===== src/rtl/pc_pkg.sv =====
// Shared definitions for the program-counter unit: branch condition codes
// and the next-PC source encoding used by the priority select.
package pc_pkg;

    localparam logic [2:0] BC_EQ    = 3'd0;
    localparam logic [2:0] BC_NE    = 3'd1;
    localparam logic [2:0] BC_LT    = 3'd2;
    localparam logic [2:0] BC_GE    = 3'd3;
    localparam logic [2:0] BC_LTU   = 3'd4;
    localparam logic [2:0] BC_GEU   = 3'd5;
    localparam logic [2:0] BC_NEVER = 3'd6;

    typedef enum logic [2:0] {
        SRC_SEQ,
        SRC_BR,
        SRC_UB,
        SRC_JR,
        SRC_RET,
        SRC_STALL,
        SRC_TRAP
    } pc_src_e;

    // Codes 6 and 7 fall into the default and are never taken.
    function automatic logic cond_taken(input logic [2:0] cond,
                                        input logic zero,
                                        input logic lt,
                                        input logic ltu);
        logic t;
        t = 1'b0;
        case (cond)
            BC_EQ:   t = zero;
            BC_NE:   t = !zero;
            BC_LT:   t = lt;
            BC_GE:   t = !lt;
            BC_LTU:  t = ltu;
            BC_GEU:  t = !ltu;
            default: t = 1'b0;
        endcase
        return t;
    endfunction

endpackage


===== src/rtl/pc_ras.sv =====
// Circular return-address stack; a push when full overwrites the oldest
// entry, and a pop on an empty stack only raises a one-cycle underflow.
module pc_ras
    import pc_pkg::*;
#(
    parameter int XLEN      = 32,
    parameter int RAS_DEPTH = 4
) (
    input  logic            clk,
    input  logic            rst,
    input  logic            push,
    input  logic            pop,
    input  logic [XLEN-1:0] push_data,
    output logic [XLEN-1:0] top,
    output logic            empty,
    output logic            full,
    output logic            underflow
);

    localparam int PW = $clog2(RAS_DEPTH);

    logic [XLEN-1:0] mem [RAS_DEPTH];
    logic [PW-1:0]   ptr;
    logic [PW-1:0]   top_idx;
    logic [PW:0]     count;
    logic            replace;

    assign top_idx = ptr - PW'(1);
    assign top     = mem[top_idx];
    assign empty   = (count == '0);
    assign full    = (count == (PW+1)'(RAS_DEPTH));
    assign replace = push && pop && !empty;

    // ret together with call swaps the top entry in place.
    always_ff @(posedge clk) begin
        if (replace)
            mem[top_idx] <= push_data;
        else if (push)
            mem[ptr] <= push_data;
    end

    always_ff @(posedge clk) begin
        if (rst) begin
            ptr       <= '0;
            count     <= '0;
            underflow <= 1'b0;
        end else begin
            underflow <= pop && empty;
            if (replace) begin
                ptr   <= ptr;
                count <= count;
            end else if (pop && !empty) begin
                ptr   <= top_idx;
                count <= count - (PW+1)'(1);
            end else if (push) begin
                ptr <= ptr + PW'(1);
                if (!full)
                    count <= count + (PW+1)'(1);
            end
        end
    end

endmodule


===== src/rtl/pc_unit_gen2.sv =====
// Program-counter unit: PC register, target adders, branch condition decode
// and the fixed-priority next-PC select, with call/return prediction.
module pc_unit_gen2
    import pc_pkg::*;
#(
    parameter int              XLEN      = 32,
    parameter logic [XLEN-1:0] RESET_VEC = '0,
    parameter logic [XLEN-1:0] TRAP_VEC  = XLEN'(32'h0000_0100),
    parameter int              IMM_SHIFT = 2,
    parameter int              RAS_DEPTH = 4
) (
    input  logic            clk,
    input  logic            rst,
    input  logic            stall,
    input  logic            trap,
    input  logic            br,
    input  logic [2:0]      br_cond,
    input  logic            ub,
    input  logic            jr,
    input  logic            call,
    input  logic            ret,
    input  logic            zero,
    input  logic            lt,
    input  logic            ltu,
    input  logic [XLEN-1:0] imm,
    input  logic [XLEN-1:0] rs_val,
    output logic [XLEN-1:0] pc,
    output logic [XLEN-1:0] pc_plus4,
    output logic            redirect,
    output logic            ras_empty,
    output logic            ras_full,
    output logic            ras_underflow
);

    pc_src_e         src;
    logic [XLEN-1:0] next_pc;
    logic [XLEN-1:0] rel_target;
    logic [XLEN-1:0] jr_target;
    logic [XLEN-1:0] ras_top;
    logic            ras_push;
    logic            ras_pop;

    assign pc_plus4   = pc + XLEN'(4);
    assign rel_target = pc + (imm << IMM_SHIFT);
    assign jr_target  = rs_val & ~XLEN'(3);
    assign ras_push   = call && (ub || jr) && !stall && !trap;
    assign ras_pop    = ret && !stall && !trap;

    // Priority select; an empty-stack return falls through to pc+4.
    always_comb begin
        src     = SRC_SEQ;
        next_pc = pc_plus4;
        if (trap)
            src = SRC_TRAP;
        else if (stall)
            src = SRC_STALL;
        else if (ret)
            src = SRC_RET;
        else if (jr)
            src = SRC_JR;
        else if (ub)
            src = SRC_UB;
        else if (br && cond_taken(br_cond, zero, lt, ltu))
            src = SRC_BR;

        case (src)
            SRC_TRAP:  next_pc = TRAP_VEC;
            SRC_STALL: next_pc = pc;
            SRC_RET:   next_pc = ras_empty ? pc_plus4 : ras_top;
            SRC_JR:    next_pc = jr_target;
            SRC_UB:    next_pc = rel_target;
            SRC_BR:    next_pc = rel_target;
            default:   next_pc = pc_plus4;
        endcase
    end

    always_ff @(posedge clk) begin
        if (rst) begin
            pc       <= RESET_VEC;
            redirect <= 1'b0;
        end else begin
            pc       <= next_pc;
            redirect <= (src != SRC_SEQ) && (src != SRC_STALL);
        end
    end

    pc_ras #(
        .XLEN      (XLEN),
        .RAS_DEPTH (RAS_DEPTH)
    ) u_ras (
        .clk       (clk),
        .rst       (rst),
        .push      (ras_push),
        .pop       (ras_pop),
        .push_data (pc_plus4),
        .top       (ras_top),
        .empty     (ras_empty),
        .full      (ras_full),
        .underflow (ras_underflow)
    );

endmodule


===== config.mk =====
export PLATFORM = asap7
export DESIGN_NAME = pc_unit_gen2
export DESIGN_NICKNAME = d
export VERILOG_FILES = /design/src/rtl/pc_pkg.sv /design/src/rtl/pc_ras.sv /design/src/rtl/pc_unit_gen2.sv
export SDC_FILE = /design/constraint.sdc
export NUM_CORES = 1
export LEC_CHECK = 0
export ABC_AREA = 0
export ABC_CLOCK_PERIOD_IN_PS = 491
export BUFFER_PORTS_ARGS = -buffer_cell BUFx4_ASAP7_75t_R
export CELL_PAD_IN_SITES_DETAIL_PLACEMENT = 0
export CELL_PAD_IN_SITES_GLOBAL_PLACEMENT = 1
export CORE_MARGIN = 2.5
export CORE_UTILIZATION = 50
export CORNER = BC
export CTS_CLUSTER_SIZE = 12
export DETAILED_ROUTE_END_ITERATION = 10
export PLACE_DENSITY_LB_ADDON = 0.1
export SETUP_SLACK_MARGIN = 30.0
export SLEW_MARGIN = 15
export SYNTH_ARGS = -nofsm -noshare
export SYNTH_HDL_FRONTEND = slang
export SYNTH_SLANG_ARGS = --single-unit
export TNS_END_PERCENT = 1

===== constraint.sdc =====
# times in ps, capacitances in fF
create_clock -name clk -period 491 [get_ports clk]
set_clock_uncertainty 15 [all_clocks]
set_input_delay 0 -clock clk [delete_from_list [all_inputs] [get_ports clk]]
set_output_delay 0 -clock clk [all_outputs]
set_load 3 [all_outputs]

==> flow_summary_export.csv, run 1 <==
group,metric,value,unit
power,seq_power_share,41.9,%
timing,setup_viol,0,
floorplan,start_util,51.0,%
worst_setup_path,critPathArrivalTime,415,ps
worst_setup_path,crit_path_end_kind,"primary output",
worst_setup_path,rr_worst_depth,11,
place,io_buffers,142,
worst_setup_path,crit_type,"flip-flop to primary output",
cts,clock_path_buffers,2,
grt,gr-total-overflow,0,
worst_setup_path,crit_fanout,11,
routing,postRouteAntennaNets,0,
finish,antennaDiodeCount,0,
floorplan,die-area,510,um2
place,dp_slack,104,ps
grt,grt_pass1_vias,11000,
cts,cts_setup_buffers,0,
logic_synthesis,yosys.area.top_type,"DFFHQNx1",
timing,timing.final.ws_setup,61.0,ps
logic_synthesis,yosysSeqAreaShare,31.5,%
routing,routed_via_density,7.70,
worst_setup_path,rrSetupSlack,73,ps
worst_setup_path,critPathLaunchType,"flip-flop",
power,power_frac_comb,27.6,%
power,power.switching,488,uW
job,drv_cap,0,
finish,layout.nets,1575,
grt,track_usage,9.59,%
timing,min_period_over_period,87.6,%
power,design_power_total,1.63,mW
logic_synthesis,synthFlopType,"DFFHQNx1",
min_path,hp-class,"primary input to flip-flop",
logic_synthesis,syn_avg_cell_area,0.122,um2
cts,htreeDepth,4,
power,pwr-share-clk,30.5,%
logic_synthesis,synth.distinct_cells,36,
grt,grt_pass1_wl,6210,um
cts,clk_pin_slew_worst_paths,14,ps
outcome,outcome,"finished clean",
cts,clock-root-buffer,"BUFx4",
logic_synthesis,synth.top_cell.area_share,31.5,%
floorplan,rows,64,
timing,rsz0062_at_grt,"no",
place,place_hpwl,2890,um
grt,grt_max_degree,69,
power,p_int,1.15,mW
timing,fin_crit,430,ps
logic_synthesis,ys_warn_count,1,
timing,drv_slew,0,
finish,area_delta_synth_final,18.6,%
power,ir_worst_vdd,3.26,mV
power,switching_share,29.9,%
power,power.leakage,128,nW
worst_setup_path,startpoint,"pc[2]",
routing,first_pass_iters,4,
timing,hold_viol_final,0,
logic_synthesis,syn_area,155,um2
cts,cts.sinks,167,
worst_setup_path,r2r_end,"pc[31]",
worst_setup_path,r2r_start,"pc[2]",
timing,timing.fmax,2.33,GHz
routing,post-route-drc-count,0,
floorplan,pin_count,147,
worst_setup_path,crit_end,"pc_plus4[31]",
floorplan,dieHeight,22.6,um
logic_synthesis,async_flop_share,0,%
routing,vias,12600,
routing,finalWirelength,4190,um
logic_synthesis,syn_nets,1353,
timing,slew_headroom,31.2,%
routing,wl_per_cell,2.56,um
cts,clk_latency,65,ps
logic_synthesis,synth_area_leaders,"DFFHQNx1, AO21x1, XNOR2x2",
timing,setup_tns,0,ps
cts,cts_tree,"done",
cts,cts_made_buffers,17,
routing,dr.first_iter.drc_count,287,
worst_setup_path,cp.required,476,ps
timing,worstMarginPinSlew,220,ps
logic_synthesis,synth_seq_cells,167,
power,power.density,8900,nW/um2
floorplan,die_x,22.6,um
logic_synthesis,synthCells,1273,
finish,layout-drive-gt1-share,42.8,%
place,place_congestion,0.566,
floorplan,core_area,303,um2
[cells in the mapped netlist, types with 15 or more instances]
cell type and instances:
XOR2x2 15, AO21x1 206, AO221x1 53, OR2x2 27
XNOR2x2 59, BUFx2 80, NAND2x1 64, OA211x2 73
INVx1 127, OA21x2 40, MAJx2 18, AND3x1 55
OR3x1 30, NOR2x1 98, DFFHQNx1 167, AND2x2 81
[routing by layer]
layer / wire (um) / up-vias / global-route usage [%] / part of all wire (%)
M1: - / 4852 / - / -
M2: 1700 / 6881 / 22.9 / 41
M3: 1950 / 772 / 18.8 / 47
M4: 433 / 96 / 2.97 / 10
M5: 106 / 0 / 1.75 / 2.5
M6: 0 / 0 / 0 / 0
M7: 0 / - / 0 / 0
[state kept, by name, summed over array words and instances, names as in the netlist]
| register | cells |
|---|---|
| u_ras.count | 3 |
| u_ras.mem | 128 |
| pc | 32 |
| u_ras.underflow | 1 |
| u_ras.ptr | 2 |
| redirect | 1 |
[cells by family (layout without fill, tap and decap cells)]
| group | Yosys count | count (layout) | synth area share (%) |
|---|---|---|---|
| DFF | 167 | 167 | 31.5 |
| adders and majority gates | 19 | 19 | 1.66 |
| xor gates and xnor gates | 75 | 75 | 7.78 |
| and+or+nand+nor | 378 | 378 | 21.8 |
| buffers and inverters | 208 | 443 | 7.45 |
| AOI/OAI and AO/OA | 426 | 426 | 29.8 |
[cells in the final DEF, fill, tap and decap left out, types with 12 or more instances in the layout]
cell type  netlist  routed
AO21x1         206     206
DFFHQNx1       167     166
BUFx4            0     143
BUFx2           80     131
INVx1          127     127
NOR2x1          98      98
AND2x2          81      81
OA211x2         73      73
NAND2x1         64      64
XNOR2x2         59      59
AND3x1          55      54
AO221x1         53      53
OA21x2          40      40
OR3x1           30      30
OR2x2           27      27
MAJx2           18      18
BUFx10           0      16
XOR2x2          15      15
AOI21x1         12      12
[metrics by stage]
stage / utilization, % / area (um2) / hold WS [ps] / std cells
2_1_floorplan: - / 155 / 1.07 / 1273
3_3_place_gp: 55.4 / 168 / 8.12 / 1473
3_5_place_dp: 55.4 / 168 / 8.21 / 1473
4_1_cts: 60.5 / 184 / 0.166 / 1636
5_1_grt: 60.5 / 184 / 0.415 / 1636
6_report: 60.5 / 184 / 3.46 / 1636
[worst max-delay path, stage by stage (launching register included)]
cell and delay, ps:
DFFHQNx1 62, OR4x2 50, OR4x2 44, OR3x2 36
OR4x1 42, OR3x1 29, OR3x1 27, XNOR2x1 25
BUFx4 27
[repair_timing]
item	CTS	global route
hold buffers	131	0
endpoints found under the hold margin	50	0
gates resized for setup	0	0
setup endpoints to repair	0	0
[power by group through the flow]
stage               sequential (mW)  clock (mW)  combinational, mW
CTS                           0.686       0.503              0.448
detailed placement            0.702           0              0.419
floorplan                     0.694           0              0.342
global route                  0.689       0.519              0.469
global placement              0.702           0              0.418
finish                        0.685       0.499              0.450
[worst min-delay path by stage]
stage                   start  cells after the start     end
global placement          rst                      2  pc[20]
global route          imm[23]                      5  pc[25]
finish                imm[18]                      7  pc[23]
CTS                 rs_val[5]                      6   pc[5]
detailed placement        rst                      2  pc[20]
floorplan                 rst                      2  pc[20]
[layout make-up]
type | instances | area, um2
clock buffers | 19 | 4.24
fillers | 1790 | 120
clock inverters | 13 | 1.74
well taps | 128 | 3.73
multi-input cells | 898 | 94.5
inverters | 127 | 5.55
repair buffers | 284 | 25.1
flip-flops and latches | 167 | 48.7
Note: power is estimated with default switching activity, not from simulation.
==> run 2: changes to the inputs <==
--- a/config.mk
+++ b/config.mk
@@ -6,12 +6,12 @@
 export NUM_CORES = 1
 export LEC_CHECK = 0
 export ABC_AREA = 0
-export ABC_CLOCK_PERIOD_IN_PS = 491
+export ABC_CLOCK_PERIOD_IN_PS = 460
 export BUFFER_PORTS_ARGS = -buffer_cell BUFx4_ASAP7_75t_R
 export CELL_PAD_IN_SITES_DETAIL_PLACEMENT = 0
 export CELL_PAD_IN_SITES_GLOBAL_PLACEMENT = 1
 export CORE_MARGIN = 2.5
-export CORE_UTILIZATION = 50
+export CORE_UTILIZATION = 47
 export CORNER = BC
 export CTS_CLUSTER_SIZE = 12
 export DETAILED_ROUTE_END_ITERATION = 10
==> constraint.sdc (replaced) <==
# times in ps, capacitances in fF
create_clock -name clk -period 460 [get_ports clk]
set_clock_uncertainty 15 [all_clocks]
set_input_delay 0 -clock clk [delete_from_list [all_inputs] [get_ports clk]]
set_output_delay 0 -clock clk [all_outputs]
set_load 3 [all_outputs]
==> run 2 against run 1 <==
- hold slack got worse by 0.26 ps
- sequential share of layout area fell by 0.16 points
- wire length rose by 1.3%
- global-route usage fell by 0.29 points
- first-iteration DRC count rose by 4.9%
- power rose by 11%
- die area rose by 4.9%
- sequential cell count did not move
- worst setup slack got worse by 13 ps
- critical path type unchanged
- critical endpoint unchanged
- largest cell class unchanged
==> flow_summary_export.csv, run 2 (synthesis results as in run 1) <==
group,metric,value,unit
outcome,outcome,"finished clean",
timing,timing.fmax,2.43,GHz
routing,wl_per_cell,2.58,um
timing,setup_tns,0,ps
timing,hold_viol_final,0,
cts,cts.sinks,167,
floorplan,die_x,23.1,um
job,drv_cap,0,
timing,hold_slack,3.20,ps
power,pwr-share-clk,33.1,%
finish,layout-drive-gt1-share,43.0,%
cts,cts_setup_buffers,0,
floorplan,dieHeight,23.1,um
floorplan,start_util,48.0,%
floorplan,die-area,536,um2
finish,largest_reg_flops,128,
worst_setup_path,critPathArrivalTime,397,ps
timing,fin_crit,412,ps
worst_setup_path,path_buf_inv,2,
grt,grt_max_degree,90,
routing,finalWirelength,4240,um
finish,layout_commonest_cell,"AO21x1",
place,io_buffers,142,
timing,rsz0062_at_grt,"no",
grt,grt_pass1_vias,11100,
cts,cts_made_buffers,17,
grt,track_usage,9.30,%
worst_setup_path,crit_family,"simple AND/OR/NAND/NOR gates",
finish,top_regs,"u_ras.mem x128, pc x32, u_ras.count x3",
grt,gr-total-overflow,0,
power,p_int,1.31,mW
worst_setup_path,worstPathCellList,"BUFx3, OR4x2, OR4x2, OR3x2, OR4x1, OR3x1, OR3x1, XNOR2x1, BUFx4",
worst_setup_path,crit_fanout,11,
worst_setup_path,crit_path_end_kind,"primary output",
worst_setup_path,critPathLaunchType,"flip-flop",
min_path,hp-class,"primary input to flip-flop",
finish,antennaDiodeCount,0,
routing,dr.first_iter.drc_count,301,
cts,clk_latency,65,ps
timing,drv_slew,0,
power,power.leakage,130,nW
worst_setup_path,slowest_stage,"OR4x2",
timing,timing.final.ws_setup,48.3,ps
cts,cts_resized,0,
cts,clock_path_buffers,2,
finish,most-common-layout-cells,"AO21x1, DFFHQNx1, BUFx4",
grt,grt_pass1_wl,6310,um
timing,min_period_over_period,89.5,%
power,ir_worst_vdd,3.05,mV
floorplan,core_area,322,um2
routing,vias,12600,
finish,top_register,"u_ras.mem",
worst_setup_path,cp.required,445,ps
floorplan,rows,66,
timing,setup_viol,0,
worst_setup_path,cpPeakStageDelay,44,ps
routing,routed_via_density,7.69,
cts,clock-root-buffer,"BUFx4",
routing,postRouteAntennaNets,0,
routing,first_pass_iters,4,
cts,htreeDepth,4,
power,power.density,9820,nW/um2
floorplan,pin_count,147,
worst_setup_path,crit_type,"flip-flop to primary output",
cts,cts_tree,"done",
power,power.switching,499,uW
place,place_congestion,0.589,
power,design_power_total,1.81,mW
cts,clk_pin_slew_worst_paths,13,ps
finish,layout.nets,1580,
cts,hold_buffers,133,
timing,worstMarginPinSlew,212,ps
place,dp_slack,86.2,ps
power,seq_power_share,40.3,%
routing,post-route-drc-count,0,
place,place_hpwl,2950,um
timing,slew_headroom,33.8,%
power,power_frac_comb,26.6,%
power,switching_share,27.5,%
finish,area_delta_synth_final,19.3,%
==> run 2: cell count changes in the layout (fill, tap and decap cells not counted) <==
| cell | change |
|---|---|
| CKINVDCx5p33 | -1 |
| INVx3 | -1 |
| BUFx24 | +2 |
| INVx6 | -4 |
| BUFx4f | +3 |
| CKINVDCx6p67 | -1 |
| INVx5 | -1 |
| BUFx12 | +2 |
| BUFx6f | +2 |
| BUFx2 | +3 |
| BUFx3 | +1 |
==> run 2: area by class of cell <==
class | count | area (um2)
clock buffer | 27 | 6.01
clock inverter | 5 | 0.423
fill | 1799 | 138
inverter | 127 | 5.55
multi-input combinational | 898 | 94.5
sequential | 167 | 48.7
tap | 132 | 3.85
timing repair buffer | 289 | 25.6
==> run 2: through the flow <==
step / cell area, um2 / util, % / cells
after floorplan: 155 / - / 1273
after global placement: 169 / 52.3 / 1480
after detailed placement: 169 / 52.3 / 1480
after CTS: 185 / 57.3 / 1645
after global routing: 185 / 57.3 / 1645
final: 185 / 57.3 / 1645
==> run 2: layer usage <==
layer	up-vias	global-route usage (%)	share of wire [%]	wire length, um
M1	4862	-	-	-
M2	6963	21.2	40	1680
M3	723	18.7	47	2010
M4	94	3.20	10	440
M5	0	1.97	2.8	118
M6	0	0	0	0
M7	-	0	0	0
==> run 2: tightest hold or removal path, cell delays in order <==
cell and delay [ps]:
BUFx2 11, BUFx4 17, BUFx2 13, AO221x1 17, AO221x1 14, OA211x2 23
==> run 2: power by group through the flow <==
| stage | Sequential, mW | Combinational, mW | Clock (mW) |
|---|---|---|---|
| after floorplan | 0.741 | 0.365 | 0 |
| after global placement | 0.748 | 0.449 | 0 |
| after CTS | 0.731 | 0.481 | 0.604 |
| final | 0.730 | 0.482 | 0.600 |
| after global routing | 0.734 | 0.503 | 0.620 |
| after detailed placement | 0.748 | 0.450 | 0 |
==> run 2: final timing paths <==
path	startpoint	end	slack (ps)	depth (start not counted)
worst min register to register	u_ras.mem[2][11]	u_ras.mem[2][11]	30	2
worst max register to register	pc[2]	pc[31]	61	12
worst max-delay path	pc[2]	pc_plus4[31]	48	9
worst min-delay path	rs_val[5]	pc[5]	3	6
==> run 3: changes to the inputs <==
--- a/config.mk
+++ b/config.mk
@@ -10,6 +10,7 @@
 export BUFFER_PORTS_ARGS = -buffer_cell BUFx4_ASAP7_75t_R
 export CELL_PAD_IN_SITES_DETAIL_PLACEMENT = 0
 export CELL_PAD_IN_SITES_GLOBAL_PLACEMENT = 1
+export CORE_ASPECT_RATIO = 1.75
 export CORE_MARGIN = 2.5
 export CORE_UTILIZATION = 47
 export CORNER = BC
==> run 3 against run 2 <==
- critical path depth is 1 lower
- utilization hardly changed
- clock power is 12% higher
- wire length is 0.16% lower
- sequential power is 0.7% higher
- critical path type unchanged
- critical endpoint unchanged
- largest cell class unchanged
==> flow_summary_export.csv, run 3 (synthesis results as in run 1) <==
group,metric,value,unit
outcome,outcome,"finished clean",
grt,grt_max_degree,40,
timing,worstMarginPinSlew,177,ps
finish,layout_commonest_cell,"AO21x1",
power,power_frac_comb,25.2,%
worst_setup_path,cp.required,445,ps
finish,largest_reg_flops,128,
routing,finalWirelength,4240,um
finish,final_core_utilization,57.3,%
routing,wl_per_cell,2.53,um
cts,cts_resized,0,
timing,hold_viol_final,0,
power,switching_share,27.1,%
grt,grt_pass1_wl,6310,um
finish,multi_input_area,94.5,um2
worst_setup_path,crit_fanout,6,
routing,routed_via_density,7.33,
worst_setup_path,crit_type,"flip-flop to primary output",
timing,setup_tns,0,ps
min_path,hp-class,"primary input to flip-flop",
worst_setup_path,crit_path_end_kind,"primary output",
floorplan,start_util,47.7,%
power,pwr-share-clk,35.8,%
cts,cts_setup_buffers,0,
place,place_congestion,0.566,
routing,top_layer,"M5",
routing,wl_m4,487,um
cts,clk_latency,63,ps
power,design_power_total,1.88,mW
finish,top_regs,"u_ras.mem x128, pc x32, u_ras.count x3",
floorplan,core_area,325,um2
floorplan,dieHeight,29.0,um
power,p_int,1.37,mW
cts,clk_pin_slew_worst_paths,10,ps
power,seq_power_share,39.0,%
floorplan,pin_count,147,
cts,hold_buffers,116,
timing,timing.fmax,2.45,GHz
cts,clock-root-buffer,"BUFx8",
place,placed_cells,1528,
routing,vias,12300,
timing,drv_slew,0,
finish,layout-drive-gt1-share,42.5,%
routing,drt-m2-wl,1450,um
finish,filler_cell_count,1845,
grt,grt_pass1_vias,11500,
power,power.leakage,131,nW
job,drv_cap,0,
cts,cts.sinks,167,
routing,dr.first_iter.drc_count,262,
power,power.switching,511,uW
grt,gr-total-overflow,0,
timing,min_period_over_period,88.6,%
timing,setup_viol,0,
place,io_buffers,142,
timing,slew_headroom,44.7,%
finish,finalNonFillerCells,1676,
routing,dr_wl_m3,2190,um
place,place_hpwl,3030,um
power,ir_worst_vdd,3.40,mV
timing,rsz0062_at_grt,"no",
finish,top_register,"u_ras.mem",
floorplan,rows,88,
cts,htreeDepth,4,
routing,first_pass_iters,4,
finish,regArea,48.7,um2
finish,layout.nets,1567,
grt,track_usage,9.33,%
worst_setup_path,critPathLaunchType,"flip-flop",
routing,postRouteAntennaNets,0,
cts,clock_path_buffers,2,
finish,most-common-layout-cells,"AO21x1, DFFHQNx1, BUFx4",
finish,antennaDiodeCount,0,
finish,area_delta_synth_final,20.2,%
worst_setup_path,critPathArrivalTime,392,ps
timing,fin_crit,407,ps
floorplan,die-area,543,um2
routing,post-route-drc-count,0,
power,power.density,10100,nW/um2
cts,cts_made_buffers,17,
floorplan,die_x,18.7,um
cts,cts_tree,"done",
==> run 3: power by group through the flow <==
stage / clock network (mW) / logic [mW] / registers, mW
after floorplan: 0 / 0.365 / 0.741
after global placement: 0 / 0.448 / 0.750
after detailed placement: 0 / 0.449 / 0.750
after CTS: 0.680 / 0.475 / 0.735
after global routing: 0.697 / 0.495 / 0.739
final: 0.674 / 0.474 / 0.735
==> run 3: layout make-up <==
class | instances | share of cell area, %
multi-input cells | 898 | 50.8
flip-flops and latches | 167 | 26.2
clock buffers | 28 | 3.81
repair buffers | 276 | 13.3
clock inverters | 4 | 0.157
well taps | 176 | 2.76
inverters | 127 | 2.99
==> run 3: path summary, 6_finish.rpt <==
kind,start,to,slack (ps),depth (start not counted)
max,pc[4],pc_plus4[31],53,8
min,imm[1],pc[3],3,6
min reg2reg,u_ras.mem[2][20],u_ras.mem[2][20],30,2
max reg2reg,pc[4],pc[31],64,11
==> run 3: metrics by stage <==
stage | hold WS, ps | setup WS, ps | cell area [um2]
after global routing | 1.57 | 45.8 | 186
final | 2.83 | 52.6 | 186
after floorplan | 1.07 | 91.3 | 155
after global placement | 10.1 | 92.2 | 170
after detailed placement | 10.1 | 91.1 | 170
after CTS | 0.0687 | 55.6 | 186
==> run 3: per-layer routing <==
layer,up-vias,GRT usage (%)
M1,4835,-
M2,6682,18.2
M3,679,20.5
M4,93,4.09
M5,0,2.22
M6,0,0
M7,-,0
==> run 3: worst max-delay path: stages, from the launching register on <==
cell and delay [ps]:
DFFHQNx1 45, OR4x2 45, OR4x2 46, OR3x2 37, OR4x1 43, OR3x1 29, OR3x1 26, XNOR2x1 24
BUFx4 27
